File: config.mk
export PLATFORM = ihp-sg13g2
export DESIGN_NAME = chain_capture
export DESIGN_NICKNAME = d
export VERILOG_FILES = /design/src/rtl/chain_capture_pkg.sv /design/src/rtl/chain_fifo.sv /design/src/rtl/chain_capture.sv
export SDC_FILE = /design/constraint.sdc
export NUM_CORES = 1
export LEC_CHECK = 0
export ABC_CLOCK_PERIOD_IN_PS = 2000
export BUFFER_PORTS_ARGS = -buffer_cell sg13g2_buf_2
export CAP_MARGIN = 20
export CORE_MARGIN = 20
export CORE_UTILIZATION = 60
export DETAILED_ROUTE_END_ITERATION = 16
export PLACE_DENSITY = 0.84
export SYNTH_ARGS = -nofsm -noshare
export SYNTH_HDL_FRONTEND = slang
export SYNTH_HIERARCHICAL = 1
export SYNTH_SLANG_ARGS = --single-unit
export TNS_END_PERCENT = 100
File: constraint.sdc
create_clock -name clk -period 2 [get_ports clk]
set_input_delay 0.1 -clock clk [delete_from_list [all_inputs] [get_ports clk]]
set_output_delay 0.1 -clock clk [all_outputs]
set_load 0.02 [all_outputs]
File: src/rtl/chain_capture_pkg.sv
// Shared types and constants for the chain capture stage.
package chain_capture_pkg;

    localparam int DATA_W        = 32;
    localparam int DEPTH_DEFAULT = 16;

    typedef enum logic [1:0] {
        IDLE    = 2'd0,
        CAPTURE = 2'd1,
        DRAIN   = 2'd2
    } cap_state_t;

endpackage

File: src/rtl/chain_fifo.sv
// Synchronous show-ahead FIFO. A push into a full FIFO is accepted when a pop
// happens in the same cycle, so occupancy holds steady under full throughput.
module chain_fifo #(
    parameter int DEPTH = 16,
    parameter int WIDTH = 32
) (
    input  logic                       clk,
    input  logic                       rst_n,
    input  logic                       push,
    input  logic [WIDTH-1:0]           push_data,
    input  logic                       pop,
    output logic [WIDTH-1:0]           pop_data,
    output logic                       full,
    output logic                       empty,
    output logic [$clog2(DEPTH):0]     count
);

    localparam int PTR_W = $clog2(DEPTH);
    localparam int CNT_W = $clog2(DEPTH) + 1;

    logic [WIDTH-1:0] mem [DEPTH];
    logic [PTR_W-1:0] wr_ptr;
    logic [PTR_W-1:0] rd_ptr;
    logic             do_pop;
    logic             do_push;

    assign empty    = (count == '0);
    assign full     = (count == CNT_W'(DEPTH));
    assign do_pop   = pop && !empty;
    assign do_push  = push && (!full || do_pop);
    assign pop_data = empty ? '0 : mem[rd_ptr];

    // Storage array: written on accepted pushes only.
    // NOTE: the data array has no reset; validity is tracked by count, so
    // clearing it would only add reset fan-out without changing behaviour.
    always_ff @(posedge clk) begin
        if (do_push) begin
            mem[wr_ptr] <= push_data;
        end
    end

    // Pointers and occupancy; pointers wrap naturally since DEPTH is 2^n.
    // NOTE: sequential state uses non-blocking assignments so every register
    // samples pre-edge values regardless of statement order.
    always_ff @(posedge clk or negedge rst_n) begin
        if (!rst_n) begin
            wr_ptr <= '0;
            rd_ptr <= '0;
            count  <= '0;
        end else begin
            if (do_push) wr_ptr <= wr_ptr + PTR_W'(1);
            if (do_pop)  rd_ptr <= rd_ptr + PTR_W'(1);
            case ({do_push, do_pop})
                2'b10:   count <= count + CNT_W'(1);
                2'b01:   count <= count - CNT_W'(1);
                default: count <= count;
            endcase
        end
    end

endmodule

File: src/rtl/chain_capture.sv
// Capture stage: samples cfg_len consecutive chain words after a start pulse,
// buffers them in a FIFO with a running XOR checksum, and drains them to a
// valid/ready consumer.
module chain_capture
    import chain_capture_pkg::*;
#(
    parameter int DEPTH = DEPTH_DEFAULT,
    parameter int LEN_W = 5
) (
    input  logic              clk,
    input  logic              rst_n,
    input  logic [DATA_W-1:0] data_in,
    input  logic              start,
    input  logic [LEN_W-1:0]  cfg_len,
    output logic [DATA_W-1:0] out_data,
    output logic              out_valid,
    input  logic              out_ready,
    output logic              busy,
    output logic              done,
    output logic [DATA_W-1:0] checksum,
    output logic              overflow
);

    localparam int CNT_W = $clog2(DEPTH) + 1;

    cap_state_t        state_q;
    cap_state_t        state_d;
    logic [LEN_W-1:0]  remain_q;
    logic              start_ok;
    logic              done_d;

    logic              fifo_full;
    logic              fifo_empty;
    logic [CNT_W-1:0]  fifo_count;
    logic              capturing;
    logic              pop_fire;
    logic              write_ok;
    logic              drop;

    assign capturing = (state_q == CAPTURE);
    assign out_valid = !fifo_empty;
    assign pop_fire  = out_valid && out_ready;
    assign write_ok  = capturing && (!fifo_full || pop_fire);
    assign drop      = capturing && fifo_full && !pop_fire;
    assign busy      = (state_q != IDLE);

    chain_fifo #(
        .DEPTH (DEPTH),
        .WIDTH (DATA_W)
    ) u_fifo (
        .clk       (clk),
        .rst_n     (rst_n),
        .push      (capturing),
        .push_data (data_in),
        .pop       (out_ready),
        .pop_data  (out_data),
        .full      (fifo_full),
        .empty     (fifo_empty),
        .count     (fifo_count)
    );

    // State register.
    always_ff @(posedge clk or negedge rst_n) begin
        if (!rst_n) state_q <= IDLE;
        else        state_q <= state_d;
    end

    // Next-state logic, start acceptance and end-of-drain detection.
    // NOTE: every output of this block is defaulted first so no path through
    // the case leaves a signal unassigned, which would infer a latch.
    always_comb begin
        state_d  = state_q;
        start_ok = 1'b0;
        done_d   = 1'b0;
        case (state_q)
            IDLE: begin
                if (start && (cfg_len != '0)) begin
                    start_ok = 1'b1;
                    state_d  = CAPTURE;
                end
            end
            CAPTURE: begin
                // remain is the count before this cycle's decrement.
                if (remain_q == LEN_W'(1)) state_d = DRAIN;
            end
            DRAIN: begin
                if (fifo_empty || (fifo_count == CNT_W'(1) && pop_fire)) begin
                    state_d = IDLE;
                    done_d  = 1'b1;
                end
            end
            default: state_d = IDLE;
        endcase
    end

    // Remaining-word counter: loaded on accepted start, counts down in CAPTURE.
    always_ff @(posedge clk or negedge rst_n) begin
        if (!rst_n)         remain_q <= '0;
        else if (start_ok)  remain_q <= cfg_len;
        else if (capturing) remain_q <= remain_q - LEN_W'(1);
    end

    // Window checksum over words actually written into the FIFO.
    always_ff @(posedge clk or negedge rst_n) begin
        if (!rst_n)        checksum <= '0;
        else if (start_ok) checksum <= '0;
        else if (write_ok) checksum <= checksum ^ data_in;
    end

    // Sticky drop flag, cleared only by the next accepted start.
    always_ff @(posedge clk or negedge rst_n) begin
        if (!rst_n)        overflow <= 1'b0;
        else if (start_ok) overflow <= 1'b0;
        else if (drop)     overflow <= 1'b1;
    end

    // One-cycle done pulse following the DRAIN to IDLE edge.
    always_ff @(posedge clk or negedge rst_n) begin
        if (!rst_n) done <= 1'b0;
        else        done <= done_d;
    end

endmodule

After elaboration in Yosys (flattened, before gate mapping)
Memory sizes are Yosys's and may differ from the RTL's.
Index checks and enable logic that the tools add are counted.
Storage, ports and cells
  register bits after elaboration: 54
  bits in writable memories: 512
  input bits: 41
  output and inout port bits: 68
  memories: 1
Operators by class
  add/sub/neg operators: 5
  eq/ne operators: 10
  muxes and demuxes: 18
  bitwise logic cells: 1
  reductions and logical operators: 20
Memories
  u_fifo.mem: depth 16, width 32, rd ports 1, clocked after memory_dff 0, wr ports 1, line chain_fifo.sv:21  | logic [WIDTH-1:0] mem [DEPTH];
Operators by type and width (count)
  32-bit two-way mux: 3
  32-bit bitwise XOR: 1
  5-bit by 1-bit equality test with 1-bit output (second input constant): 2
  5-bit two-way mux: 2
  5-bit case mux with 2 select lines: 1
  2-bit nonzero test: 5
  5-bit by 1-bit subtractor with 5-bit output (second input constant): 2
  4-bit by 1-bit adder with 4-bit output (second input constant): 2
  1-bit two-way mux: 8
  1-bit logical AND: 6
  2-bit two-way mux: 3
  2-bit case mux with 3 select lines: 1
  5-bit by 1-bit adder with 5-bit output (second input constant): 1
  5-bit equality test (second input constant): 1
  5-bit zero test: 1
  5-bit nonzero test: 1
  2-bit by 1-bit equality test with 1-bit output (second input constant): 2
  2-bit equality test (second input constant): 2
  2-bit inequality test (second input constant): 2
  1-bit zero test: 3
  3-bit AND reduction: 1
  2-bit zero test: 1
  1-bit logical OR: 2
  2-bit by 1-bit inequality test with 1-bit output (second input constant): 1

Longest topological paths before layout
Gate-level depths: netlist of run 1.
  word-level depth: 7
  depth in mapped cells: 11

Modules after synthesis
The synthesis of run 1 kept the hierarchy.
Modules (own cells, without submodules)
  chain_fifo: instances 1, cells an instance 1584, area an instance 45369.7 um2, sequential area each 25719.1 um2
  chain_capture: instances 1, cells an instance 226, area an instance 3817.5 um2, sequential area each 2008.5 um2

Worst setup path after synthesis of run 1
OpenSTA, ideal clock, no wires.
  path kind: register to register
  start: register u_fifo.count[0]
  end: register checksum[20]
  library setup time: 0.123 ns
  arrival: 1.343 ns
  path slack: 0.535 ns
  cell stages (with the launch flop): 12
  buffers on the path: 4
  period minus slack after synthesis: 1.465 ns
  cells stage by stage: dfrbpq_1 -> buf_16 -> nor4_2 -> buf_8 -> nand2_2 -> inv_1 -> nand2b_1 -> a21o_1 -> buf_4 -> buf_4 -> o21ai_1 -> a21oi_1
On the way
  cells in the longest elaborated chain, start to end: 6
RTL lines
  start: declaration: line chain_fifo.sv:15  | output logic [$clog2(DEPTH):0] count
  start signal: assignment: line chain_fifo.sv:54  | 2'b10: count <= count + CNT_W'(1);
  start signal: assignment: line chain_fifo.sv:55  | 2'b01: count <= count - CNT_W'(1);
  start signal: assignment: line chain_fifo.sv:56  | default: count <= count;
  5-bit zero test: line chain_fifo.sv:27  | assign empty = (count == '0);
  via fifo_empty: line chain_capture.sv:33  | logic fifo_empty;
  1-bit zero test: line chain_capture.sv:41  | assign out_valid = !fifo_empty;
  1-bit logical AND: line chain_capture.sv:42  | assign pop_fire = out_valid && out_ready;
  1-bit logical OR: line chain_capture.sv:43  | assign write_ok = capturing && (!fifo_full || pop_fire);
  1-bit logical AND: line chain_capture.sv:43
  2-bit nonzero test (no line)
  end signal: assignment: line chain_capture.sv:107  | else if (write_ok) checksum <= checksum ^ data_in;
  end: declaration: line chain_capture.sv:20  | output logic [DATA_W-1:0] checksum,
The timed path passes the listed nets, and every way through them passes these cells.
A chain may end at the register's enable or synchronous reset.

Worst setup path in the final report of run 1
  start: register u_fifo.count[2]
  end: output out_data[5]
On the way
  cells in the longest elaborated chain, start to end: 2
RTL lines
  5-bit zero test: line chain_fifo.sv:27
  32-bit two-way mux: line chain_fifo.sv:31  | assign pop_data = empty ? '0 : mem[rd_ptr];
  end: declaration: line chain_capture.sv:15  | output logic [DATA_W-1:0] out_data,
No other way between the ends.

==> impl_metrics.csv, run 1 <==
group,metric,value,unit
outcome,status,"finished with violations",
outcome,failed_checks,"max-fanout violations",
layout,drive_gt1_share,12.75,%
cts,insertion_delay,0.32,ns
die,boundaryPins,109,
die,core,81100,um^2
drt,wl_metal3,36450,um
place,dp_slack,0.2292,ns
timing,fin_worst_skew,0.006322,ns
place,dp_cells,2480,
power_and_ir_drop,p_comb_share,29.6,%
critical_path,cp_slowest_stage_delay,0.23,ns
synthesis,synth.distinct_cells,39,
cts,clock_sinks,566,
hold_path,hp-class,"in2reg",
timing,slew_viol_final,0,
drt,routed_wl,88840,um
die,die_area,106500,um^2
die,rows,75,
synthesis,syn-cell-area,49190,um^2
timing,max_freq,530.5,MHz
power_and_ir_drop,internal_power,38.70,mW
layout,postLayoutCoreUtil,71.34,%
cts,cts_tree,"done",
power_and_ir_drop,powerDensity,877.6,nW/um^2
critical_path,setup.worst_path.class,"reg2out",
timing,finalCritPeriodShare,94.25,%
global_route,antenna_found_initial,0,
power_and_ir_drop,p_sw_share,23.77,%
timing,slew_headroom,75.83,%
synthesis,postSynthCellCount,1810,
critical_path,startpoint_type,"flip-flop",
drt,vias_per_cell,6.284,
drt,route.metal4.wl,2732,um
global_route,grt_pass1_wl,134800,um
power_and_ir_drop,cellLeakagePower,1963,nW
critical_path,path_delay_family,"buffers and inverters",
timing,rsz0062_at_grt,"no",
critical_path,path_buf_inv,6,
cts,cts_buffers,88,
place,dp_hpwl,64010,um
drt,dr.pass1.iters,5,
critical_path,arrival,1.78,ns
timing,fin_crit,1.885,ns
drt,drc,0,
global_route,grt_pass1_vias,17680,
synthesis,yosysSeqAreaShare,56.37,%
critical_path,end_kind,"output port",
layout,diodes,0,
flow_run,drv_cap,0,
drt,initialDrtViolationCount,807,
place,gp_congestion,0.5179,
global_route,grt_max_degree,17,
layout,synthToLayoutAreaGrowth,17.62,%
drt,routedWlPerCell,33.91,um
power_and_ir_drop,clkPwrFrac,20.6,%
layout,num-nets-final,2653,
synthesis,avgSynthCellArea,27.18,um^2
critical_path,crit_required,1.90,ns
drt,num_vias,16470,
cts,cts-root-buf,"buf_16",
die,die_height,326.3,um
synthesis,yosys_warnings,4,
place,io_buffers,108,
cts,h-tree-depth,4,
drt,top_layer,"Metal5",
timing,drv_fanout,1,
timing,tightestPinTransition,0.6059,ns
critical_path,rrSetupSlack,0.17,ns
critical_path,worst_path_most_repeated_cell,"buf_4",
critical_path,slowest_stage,"dfrbpq_1",
layout,final_cell_mix,"dfrbpq_1, tiehi, mux2_1, buf_1, buf_2",
layout,regArea,27730,um^2
layout,instances_no_fill,2620,
power_and_ir_drop,p_seq_share,49.8,%
synthesis,synth_flop_cell,"dfrbpq_1",
die,num_tap_cells,0,
global_route,grtUsageTotal,10.73,%
timing,timing.final.ws_setup,0.1150,ns
power_and_ir_drop,peakVddDrop,0.01139,V
global_route,grt.overflow.total,0,
cts,ctsLongestPathBuffers,3,
layout,multi_input_area,17770,um^2
power_and_ir_drop,total_power,50.78,mW
die,dieWidth,326.3,um
synthesis,ys_ff_latch,566,
cts,path_clk_slew,0.02,ns
timing,tns,0,ns
timing,finalSetupViolations,0,
power_and_ir_drop,power_switching,12.07,mW
critical_path,path_max_fanout,8,
drt,drtAntennaViolNets,0,
drt,wirelength_metal2,49620,um
timing,final-hold-violation-count,0,
critical_path,critical_path.cell_chain,"nor4_2, buf_2, buf_4, a21oi_2, buf_4, buf_4, buf_1, a22oi_1, o21ai_1, buf_2",
layout,fill_cells,3103,
layout,layout.cells.most_common,"dfrbpq_1",
die,start_util,60.65,%
## kinds of logic after synthesis
kind of cell	count (synthesis)	synth area share (%)
AO/OA/AOI/OAI	195	3.838
XOR/XNOR	13	0.3836
buffers and inverters	246	7.485
flip-flops	566	56.37
multiplexers	642	28.91
other	1	0.01476
AND/OR/NAND/NOR	147	3.003
## stage by stage
stage	cell area, um^2	hold slack [ns]
5_1_grt	57860	0.006710
6_report	57860	0.04797
3_5_place_dp	52810	0.2814
2_1_floorplan	52900	0.1956
4_1_cts	57800	0.001954
3_3_place_gp	52810	0.2801
## worst reg2reg max path, delay by kind of cell, from the launching register on
family        cells  stage delay, ns
flops             1            0.18
buf+inv           2            0.41
mux               1            0.15
simple gates      4            0.97
## Yosys cell counts (2+ instances only)
library cell	instances	area share, %
o21ai_1	80	1.5
xor2_1	5	0.15
nand3b_1	33	0.85
mux2_1	506	19
nand2b_1	12	0.22
nand4_1	3	0.066
buf_4	14	0.41
a21oi_1	71	1.3
or2_1	5	0.092
a21oi_2	7	0.21
mux2_2	8	0.32
buf_2	31	0.57
dfrbpq_1	566	56
and2_1	2	0.037
mux4_1	128	9.9
buf_16	26	2.4
nor2_1	9	0.13
or3_1	2	0.052
xnor2_1	8	0.24
nor4_1	4	0.089
nand3_1	7	0.13
nor2_2	6	0.13
a21o_1	2	0.052
nor2b_1	35	0.65
nor3_1	4	0.074
nand2_2	3	0.066
nand2_1	17	0.25
buf_8	50	2.4
inv_1	38	0.42
a21o_2	3	0.089
buf_1	86	1.3
a22oi_1	32	0.71
## registers in the layout (all words and copies together), names as in the netlist
signal         flops
u_fifo/mem       512
checksum          32
remain_q           5
u_fifo/count       5
u_fifo/rd_ptr      4
u_fifo/wr_ptr      4
state_q            2
done               1
overflow           1
## routing by layer
metal   up-vias  global-route usage, %
Metal1     8253                      -
Metal4        6                 0.4345
Metal5        -                      0
Metal3      397                  15.80
Metal2     7809                  27.99
## power groups by stage
stage | sequential (mW) | clock (mW) | combinational [mW]
2_1_floorplan | 24.6 | 0 | 11.9
6_report | 25.3 | 10.5 | 15.0
4_1_cts | 25.3 | 10.5 | 15.0
5_1_grt | 25.7 | 10.9 | 16.0
3_5_place_dp | 25.3 | 0 | 14.7
3_3_place_gp | 25.0 | 0 | 14.4
## final cells by class
class | instances | area share (%)
inverter | 39 | 0.3700
timing repair buffer | 408 | 6.946
clock inverter | 1 | 0.01254
sequential | 566 | 47.93
tie | 512 | 6.422
multi-input combinational | 997 | 30.72
clock buffer | 97 | 7.605
## what timing repair did
| item | in CTS | in global routing |
|---|---|---|
| resized for setup | 3 | 8 |
| setup endpoints to repair | 30 | 21 |
| setup buffers | 7 | 4 |
| hold endpoints to repair | 63 | 0 |
| pin swaps | 2 | 2 |
| hold buffers | 31 | 0 |
## worst paths after layout
| kind | from | endpoint | depth (start not counted) |
|---|---|---|---|
| setup reg to reg | state_q[1] | u_fifo/mem[5][24] | 7 |
| min in group asynchronous | rst_n | checksum[31] | 2 |
| max in group asynchronous | rst_n | u_fifo/wr_ptr[1] | 4 |
| hold / removal | data_in[11] | u_fifo/mem[5][11] | 2 |
| hold reg to reg | overflow | overflow | 2 |
| setup / recovery | u_fifo/count[2] | out_data[5] | 10 |
Note: power is estimated with default switching activity, not from simulation.
==> inputs of run 2 (changes only) <==
CORE_MARGIN = 25   (was 20)
==> run 2 against run 1 <==
The run still ends with max-fanout violations unresolved. Clock skew decreased by 0.00055 ns. First-iteration DRC count decreased by 4.7%. Final cell count increased by 0.46%. Critical path depth decreased by 3. Non-clock buffer count increased by 12. Register-to-register slack got worse by 0.03 ns. Critical path type unchanged. Critical endpoint is now out_data[0]. Largest cell class unchanged.
==> impl_metrics.csv, run 2 (synthesis gave the netlist of run 1 again) <==
group,metric,value,unit
timing,rsz0062_at_grt,"no",
cts,clock_sinks,566,
timing,tightestPinTransition,0.4643,ns
critical_path,arrival,1.76,ns
critical_path,end_kind,"output port",
drt,dr.pass1.iters,5,
layout,layout.cells.most_common,"dfrbpq_1",
layout,largestRegisters,"u_fifo/mem (512), checksum (32)",
layout,synthToLayoutAreaGrowth,17.83,%
timing,final-hold-violation-count,0,
timing,slew_headroom,81.48,%
layout,postLayoutCoreUtil,71.58,%
timing,slew_viol_final,0,
drt,routed_wl,90330,um
timing,finalCritPeriodShare,93.24,%
cts,ctsLongestPathBuffers,3,
cts,cts_tree,"done",
critical_path,crit_required,1.90,ns
timing,fin_crit,1.865,ns
timing,finalSetupViolations,0,
hold_path,hp-class,"in2reg",
layout,largest_reg_flops,512,
critical_path,worst_path_most_repeated_cell,"buf_2",
critical_path,startpoint_type,"flip-flop",
die,die_height,336.3,um
power_and_ir_drop,powerDensity,876.9,nW/um^2
global_route,grt_pass1_wl,137200,um
global_route,grtUsageTotal,10.40,%
critical_path,critical_path.cell_chain,"buf_8, buf_2, buf_1, mux4_1, a22oi_1, o21ai_1, buf_2",
cts,h-tree-depth,4,
place,dp_hpwl,64640,um
critical_path,path_delay_family,"buffers and inverters",
global_route,antenna_found_initial,0,
timing,drv_fanout,1,
critical_path,rrSetupSlack,0.14,ns
die,core,80970,um^2
layout,regMostFlops,"u_fifo/mem",
drt,vias_per_cell,6.189,
power_and_ir_drop,cellLeakagePower,1950,nW
layout,drive_gt1_share,12.65,%
drt,drc,0,
outcome,status,"finished with violations",
layout,final_cell_mix,"dfrbpq_1, tiehi, mux2_1, buf_1, buf_2",
timing,max_freq,536.2,MHz
drt,num_vias,16290,
critical_path,slowest_stage,"mux4_1",
place,io_buffers,108,
drt,initialDrtViolationCount,769,
global_route,grt.overflow.total,0,
die,die_area,113100,um^2
die,num_tap_cells,0,
global_route,grt_max_degree,17,
layout,diodes,0,
layout,num-nets-final,2665,
timing,holdWs,0.06144,ns
flow_run,drv_cap,0,
cts,insertion_delay,0.32,ns
cts,cts-root-buf,"buf_16",
critical_path,cp_slowest_stage_delay,0.29,ns
drt,routedWlPerCell,34.32,um
power_and_ir_drop,peakVddDrop,0.01186,V
die,dieWidth,336.3,um
die,start_util,60.75,%
drt,drtAntennaViolNets,0,
critical_path,path_max_fanout,8,
die,boundaryPins,109,
outcome,failed_checks,"max-fanout violations",
timing,fin_worst_skew,0.005768,ns
critical_path,setup.worst_path.class,"reg2out",
global_route,grt_pass1_vias,17710,
place,gp_congestion,0.4971,
timing,tns,0,ns
cts,path_clk_slew,0.02,ns
cts,cts_buffers,88,
die,rows,75,
critical_path,path_buf_inv,4,
==> run 2: timing repair <==
item / 4_1_cts / 5_1_grt
endpoints found under the setup margin: 17 / 61
hold endpoints to repair: 74 / 0
resized for setup: 2 / 15
pin swaps: 2 / 1
cloned: 0 / 0
hold buffers: 35 / 0
setup buffers: 3 / 2
==> run 2: layout make-up <==
cell class / count / area, um^2
Fill cell: 3077 / 23010
Multi-Input combinational cell: 997 / 17780
Inverter: 39 / 214.1
Timing Repair Buffer: 420 / 4117
Tie cell: 512 / 3716
Clock inverter: 1 / 7.258
Sequential cell: 566 / 27730
Clock buffer: 97 / 4400
==> run 2: stage by stage <==
step	worst slack [ns]	instances	total power [mW]	area (um^2)
6_report	0.1352	2632	50.82	57960
3_3_place_gp	0.1142	2494	39.45	52880
4_1_cts	0.02986	2630	50.81	57900
3_5_place_dp	0.04091	2494	40.06	52880
5_1_grt	0.006862	2632	52.71	57960
2_1_floorplan	0.5345	2321	36.49	52900
==> run 2: layer usage <==
layer   track usage (%)  up-vias  wire length, um
Metal5                0        -                6
Metal1                -     8281                -
Metal4           0.1809        2             1976
Metal2            27.14     7704            50970
Metal3            15.49      303            37380
==> run 2: power breakdown <==
part           switching (mW)  internal (mW)
clock network            3.41           7.04
logic                    6.50           8.56
registers                2.22           23.1
==> run 2: final timing paths <==
path,cells past startpoint,to,from
max,7,out_data[0],u_fifo/rd_ptr[0]
min,2,u_fifo/mem[5][23],data_in[23]
max reg2reg,9,u_fifo/mem[0][25],state_q[1]
min reg2reg,2,overflow,overflow
max in group asynchronous,4,checksum[6],rst_n
min in group asynchronous,1,checksum[20],rst_n
==> inputs of run 3 (changes only) <==
ABC_CLOCK_PERIOD_IN_PS = 1800   (was 2000)
MAX_ROUTING_LAYER = Metal4   (was unset)
clock period = 1.8 ns   (was 2 ns; I/O delays follow)
==> run 3 against run 2 <==
The flow still finishes with violations (max-fanout violations). Register-to-register slack worse by 0.03 ns. Final cell count up 0.80%. Clock-buffer cell count unchanged. Final area rose by 0.86%. Via count up 2.5%. Power up 12%. Critical endpoint is now checksum[29]. Largest cell class unchanged. Highest routed layer is now Metal4.
==> impl_metrics.csv, run 3 (synthesis gave the netlist of run 1 again) <==
group,metric,value,unit
drt,drc,0,
critical_path,arrival,1.88,ns
critical_path,r2r_start,"u_fifo/count[1]",
flow_run,drv_cap,0,
place,io_buffers,108,
drt,routed_wl,90450,um
timing,fin_worst_skew,0.007308,ns
cts,ctsLongestPathBuffers,3,
die,dieWidth,336.3,um
critical_path,cp_slowest_stage_delay,0.31,ns
critical_path,setup.worst_path.class,"reg2reg",
die,start_util,60.75,%
layout,layout.cells.most_common,"dfrbpq_1",
hold_path,hold_start,"data_in[28]",
drt,drtAntennaViolNets,0,
cts,cts_tree,"done",
timing,max_freq,590.2,MHz
power_and_ir_drop,cellLeakagePower,1940,nW
global_route,grt_max_degree,17,
drt,wirelength_metal2,51360,um
critical_path,startpoint_type,"flip-flop",
critical_path,worst_path_most_repeated_cell,"buf_1",
place,dp_hpwl,65100,um
timing,finalSetupViolations,0,
die,rows,75,
layout,num-nets-final,2685,
drt,initialDrtViolationCount,1046,
global_route,grt_pass1_wl,136700,um
cts,clock_sinks,566,
global_route,grt_pass1_vias,18020,
drt,dr.pass1.iters,5,
layout,fill_cells,2997,
layout,largestRegisters,"u_fifo/mem (512), checksum (32)",
timing,slew_viol_final,0,
drt,num_vias,16700,
cts,cts_buffers,88,
outcome,status,"finished with violations",
critical_path,path_max_fanout,8,
critical_path,end_kind,"flip-flop",
global_route,grtUsageTotal,14.23,%
timing,tightestPinTransition,0.3807,ns
timing,holdWs,0.05430,ns
place,dp_slack,-0.01757,ns
power_and_ir_drop,peakVddDrop,0.02983,V
cts,h-tree-depth,4,
hold_path,hold_end,"checksum[28]",
power_and_ir_drop,powerDensity,973.1,nW/um^2
critical_path,rrSetupSlack,0.11,ns
drt,route.metal4.wl,2541,um
hold_path,holdPathStages,3,
place,gp_congestion,0.6196,
timing,timing.final.ws_setup,0.1058,ns
layout,postLayoutCoreUtil,72.20,%
die,die_area,113100,um^2
timing,fin_crit,1.694,ns
die,die_height,336.3,um
global_route,antenna_found_initial,0,
drt,routedWlPerCell,34.09,um
timing,finalCritPeriodShare,94.12,%
layout,drive_gt1_share,14.06,%
timing,slew_headroom,84.82,%
timing,final-hold-violation-count,0,
critical_path,critical_path.cell_chain,"buf_1, or4_2, nor2_1, a21o_1, buf_2, buf_1, o21ai_1, a21oi_1",
cts,insertion_delay,0.32,ns
die,boundaryPins,109,
critical_path,slowest_stage,"or4_2",
layout,largest_reg_flops,512,
critical_path,reg2regPathDepth,8,
critical_path,crit_required,1.98,ns
outcome,failed_checks,"max-fanout violations",
layout,synthToLayoutAreaGrowth,18.84,%
hold_path,hp-class,"in2reg",
cts,path_clk_slew,0.02,ns
cts,cts-root-buf,"buf_16",
die,num_tap_cells,0,
timing,drv_fanout,1,
layout,regMostFlops,"u_fifo/mem",
layout,final_cell_mix,"dfrbpq_1, tiehi, mux2_1, buf_1, buf_2",
critical_path,reg2reg_to,"checksum[29]",
drt,vias_per_cell,6.295,
global_route,grt.overflow.total,0,
die,core,80970,um^2
drt,wl_metal3,36550,um
==> run 3: stage by stage <==
step	instances	TNS [ns]	instance area [um^2]	power (mW)
4_1_cts	2640	-0.01224	58160	56.63
3_5_place_dp	2502	-0.05570	53050	44.71
5_1_grt	2652	-0.04096	58450	59.02
2_1_floorplan	2321	0	52900	40.54
6_report	2653	0	58460	56.88
3_3_place_gp	2502	0	53050	44.03
==> run 3: report_power, final <==
part / total [mW] / internal (mW) / switching [mW]
logic: 17.2 / 9.85 / 7.37
registers: 28.1 / 25.7 / 2.41
clock network: 11.6 / 7.82 / 3.77
total: 56.9 / 43.3 / 13.5
==> run 3: timing repair <==
item                                   CTS  global route
setup endpoints to repair               38            67
gates resized for setup                 18            28
setup buffers                            6            12
pin swaps                                3             9
cloned                                   0             0
endpoints found under the hold margin   99             0
hold buffers                            34             0
==> run 3: worst max-delay path by stage <==
stage,start,endpoint,slack [ns],depth (start not counted)
finish,u_fifo/count[1],checksum[29],0.11,8
global route,u_fifo/count[3],out_data[1],-0.02,10
CTS,u_fifo/rd_ptr[0],out_data[13],-0.01,7
detailed placement,state_q[1],u_fifo/mem[14][24],-0.02,7
global placement,state_q[1],u_fifo/mem[14][24],0.05,7
floorplan,u_fifo/count[0],checksum[20],0.33,11
==> run 3: routing by layer <==
metal,part of all wire (%),track usage [%]
Metal5,0,-
Metal3,40,15.19
Metal2,57,27.06
Metal4,2.8,0.1809
==> run 3: final cells by class <==
| class | instances | area (um^2) | share of cell area [%] |
|---|---|---|---|
| multi-input cells | 997 | 17780 | 30.42 |
| repair buffers | 440 | 4590 | 7.853 |
| clock buffers | 97 | 4400 | 7.527 |
| tie cells | 512 | 3716 | 6.357 |
| clock inverters | 1 | 7.258 | 0.01242 |
| diodes | 1 | 5.443 | 0.009312 |
| flip-flops and latches | 566 | 27740 | 47.45 |
| inverters | 39 | 217.7 | 0.3725 |
==> run 3: critical path: cells and delay by family, from the launching register on <==
family,cells,cell delay [ns]
AO/OA/AOI/OAI,3,0.41
AND/OR/NAND/NOR,2,0.50
flip-flops,1,0.18
buffers and inverters,3,0.47
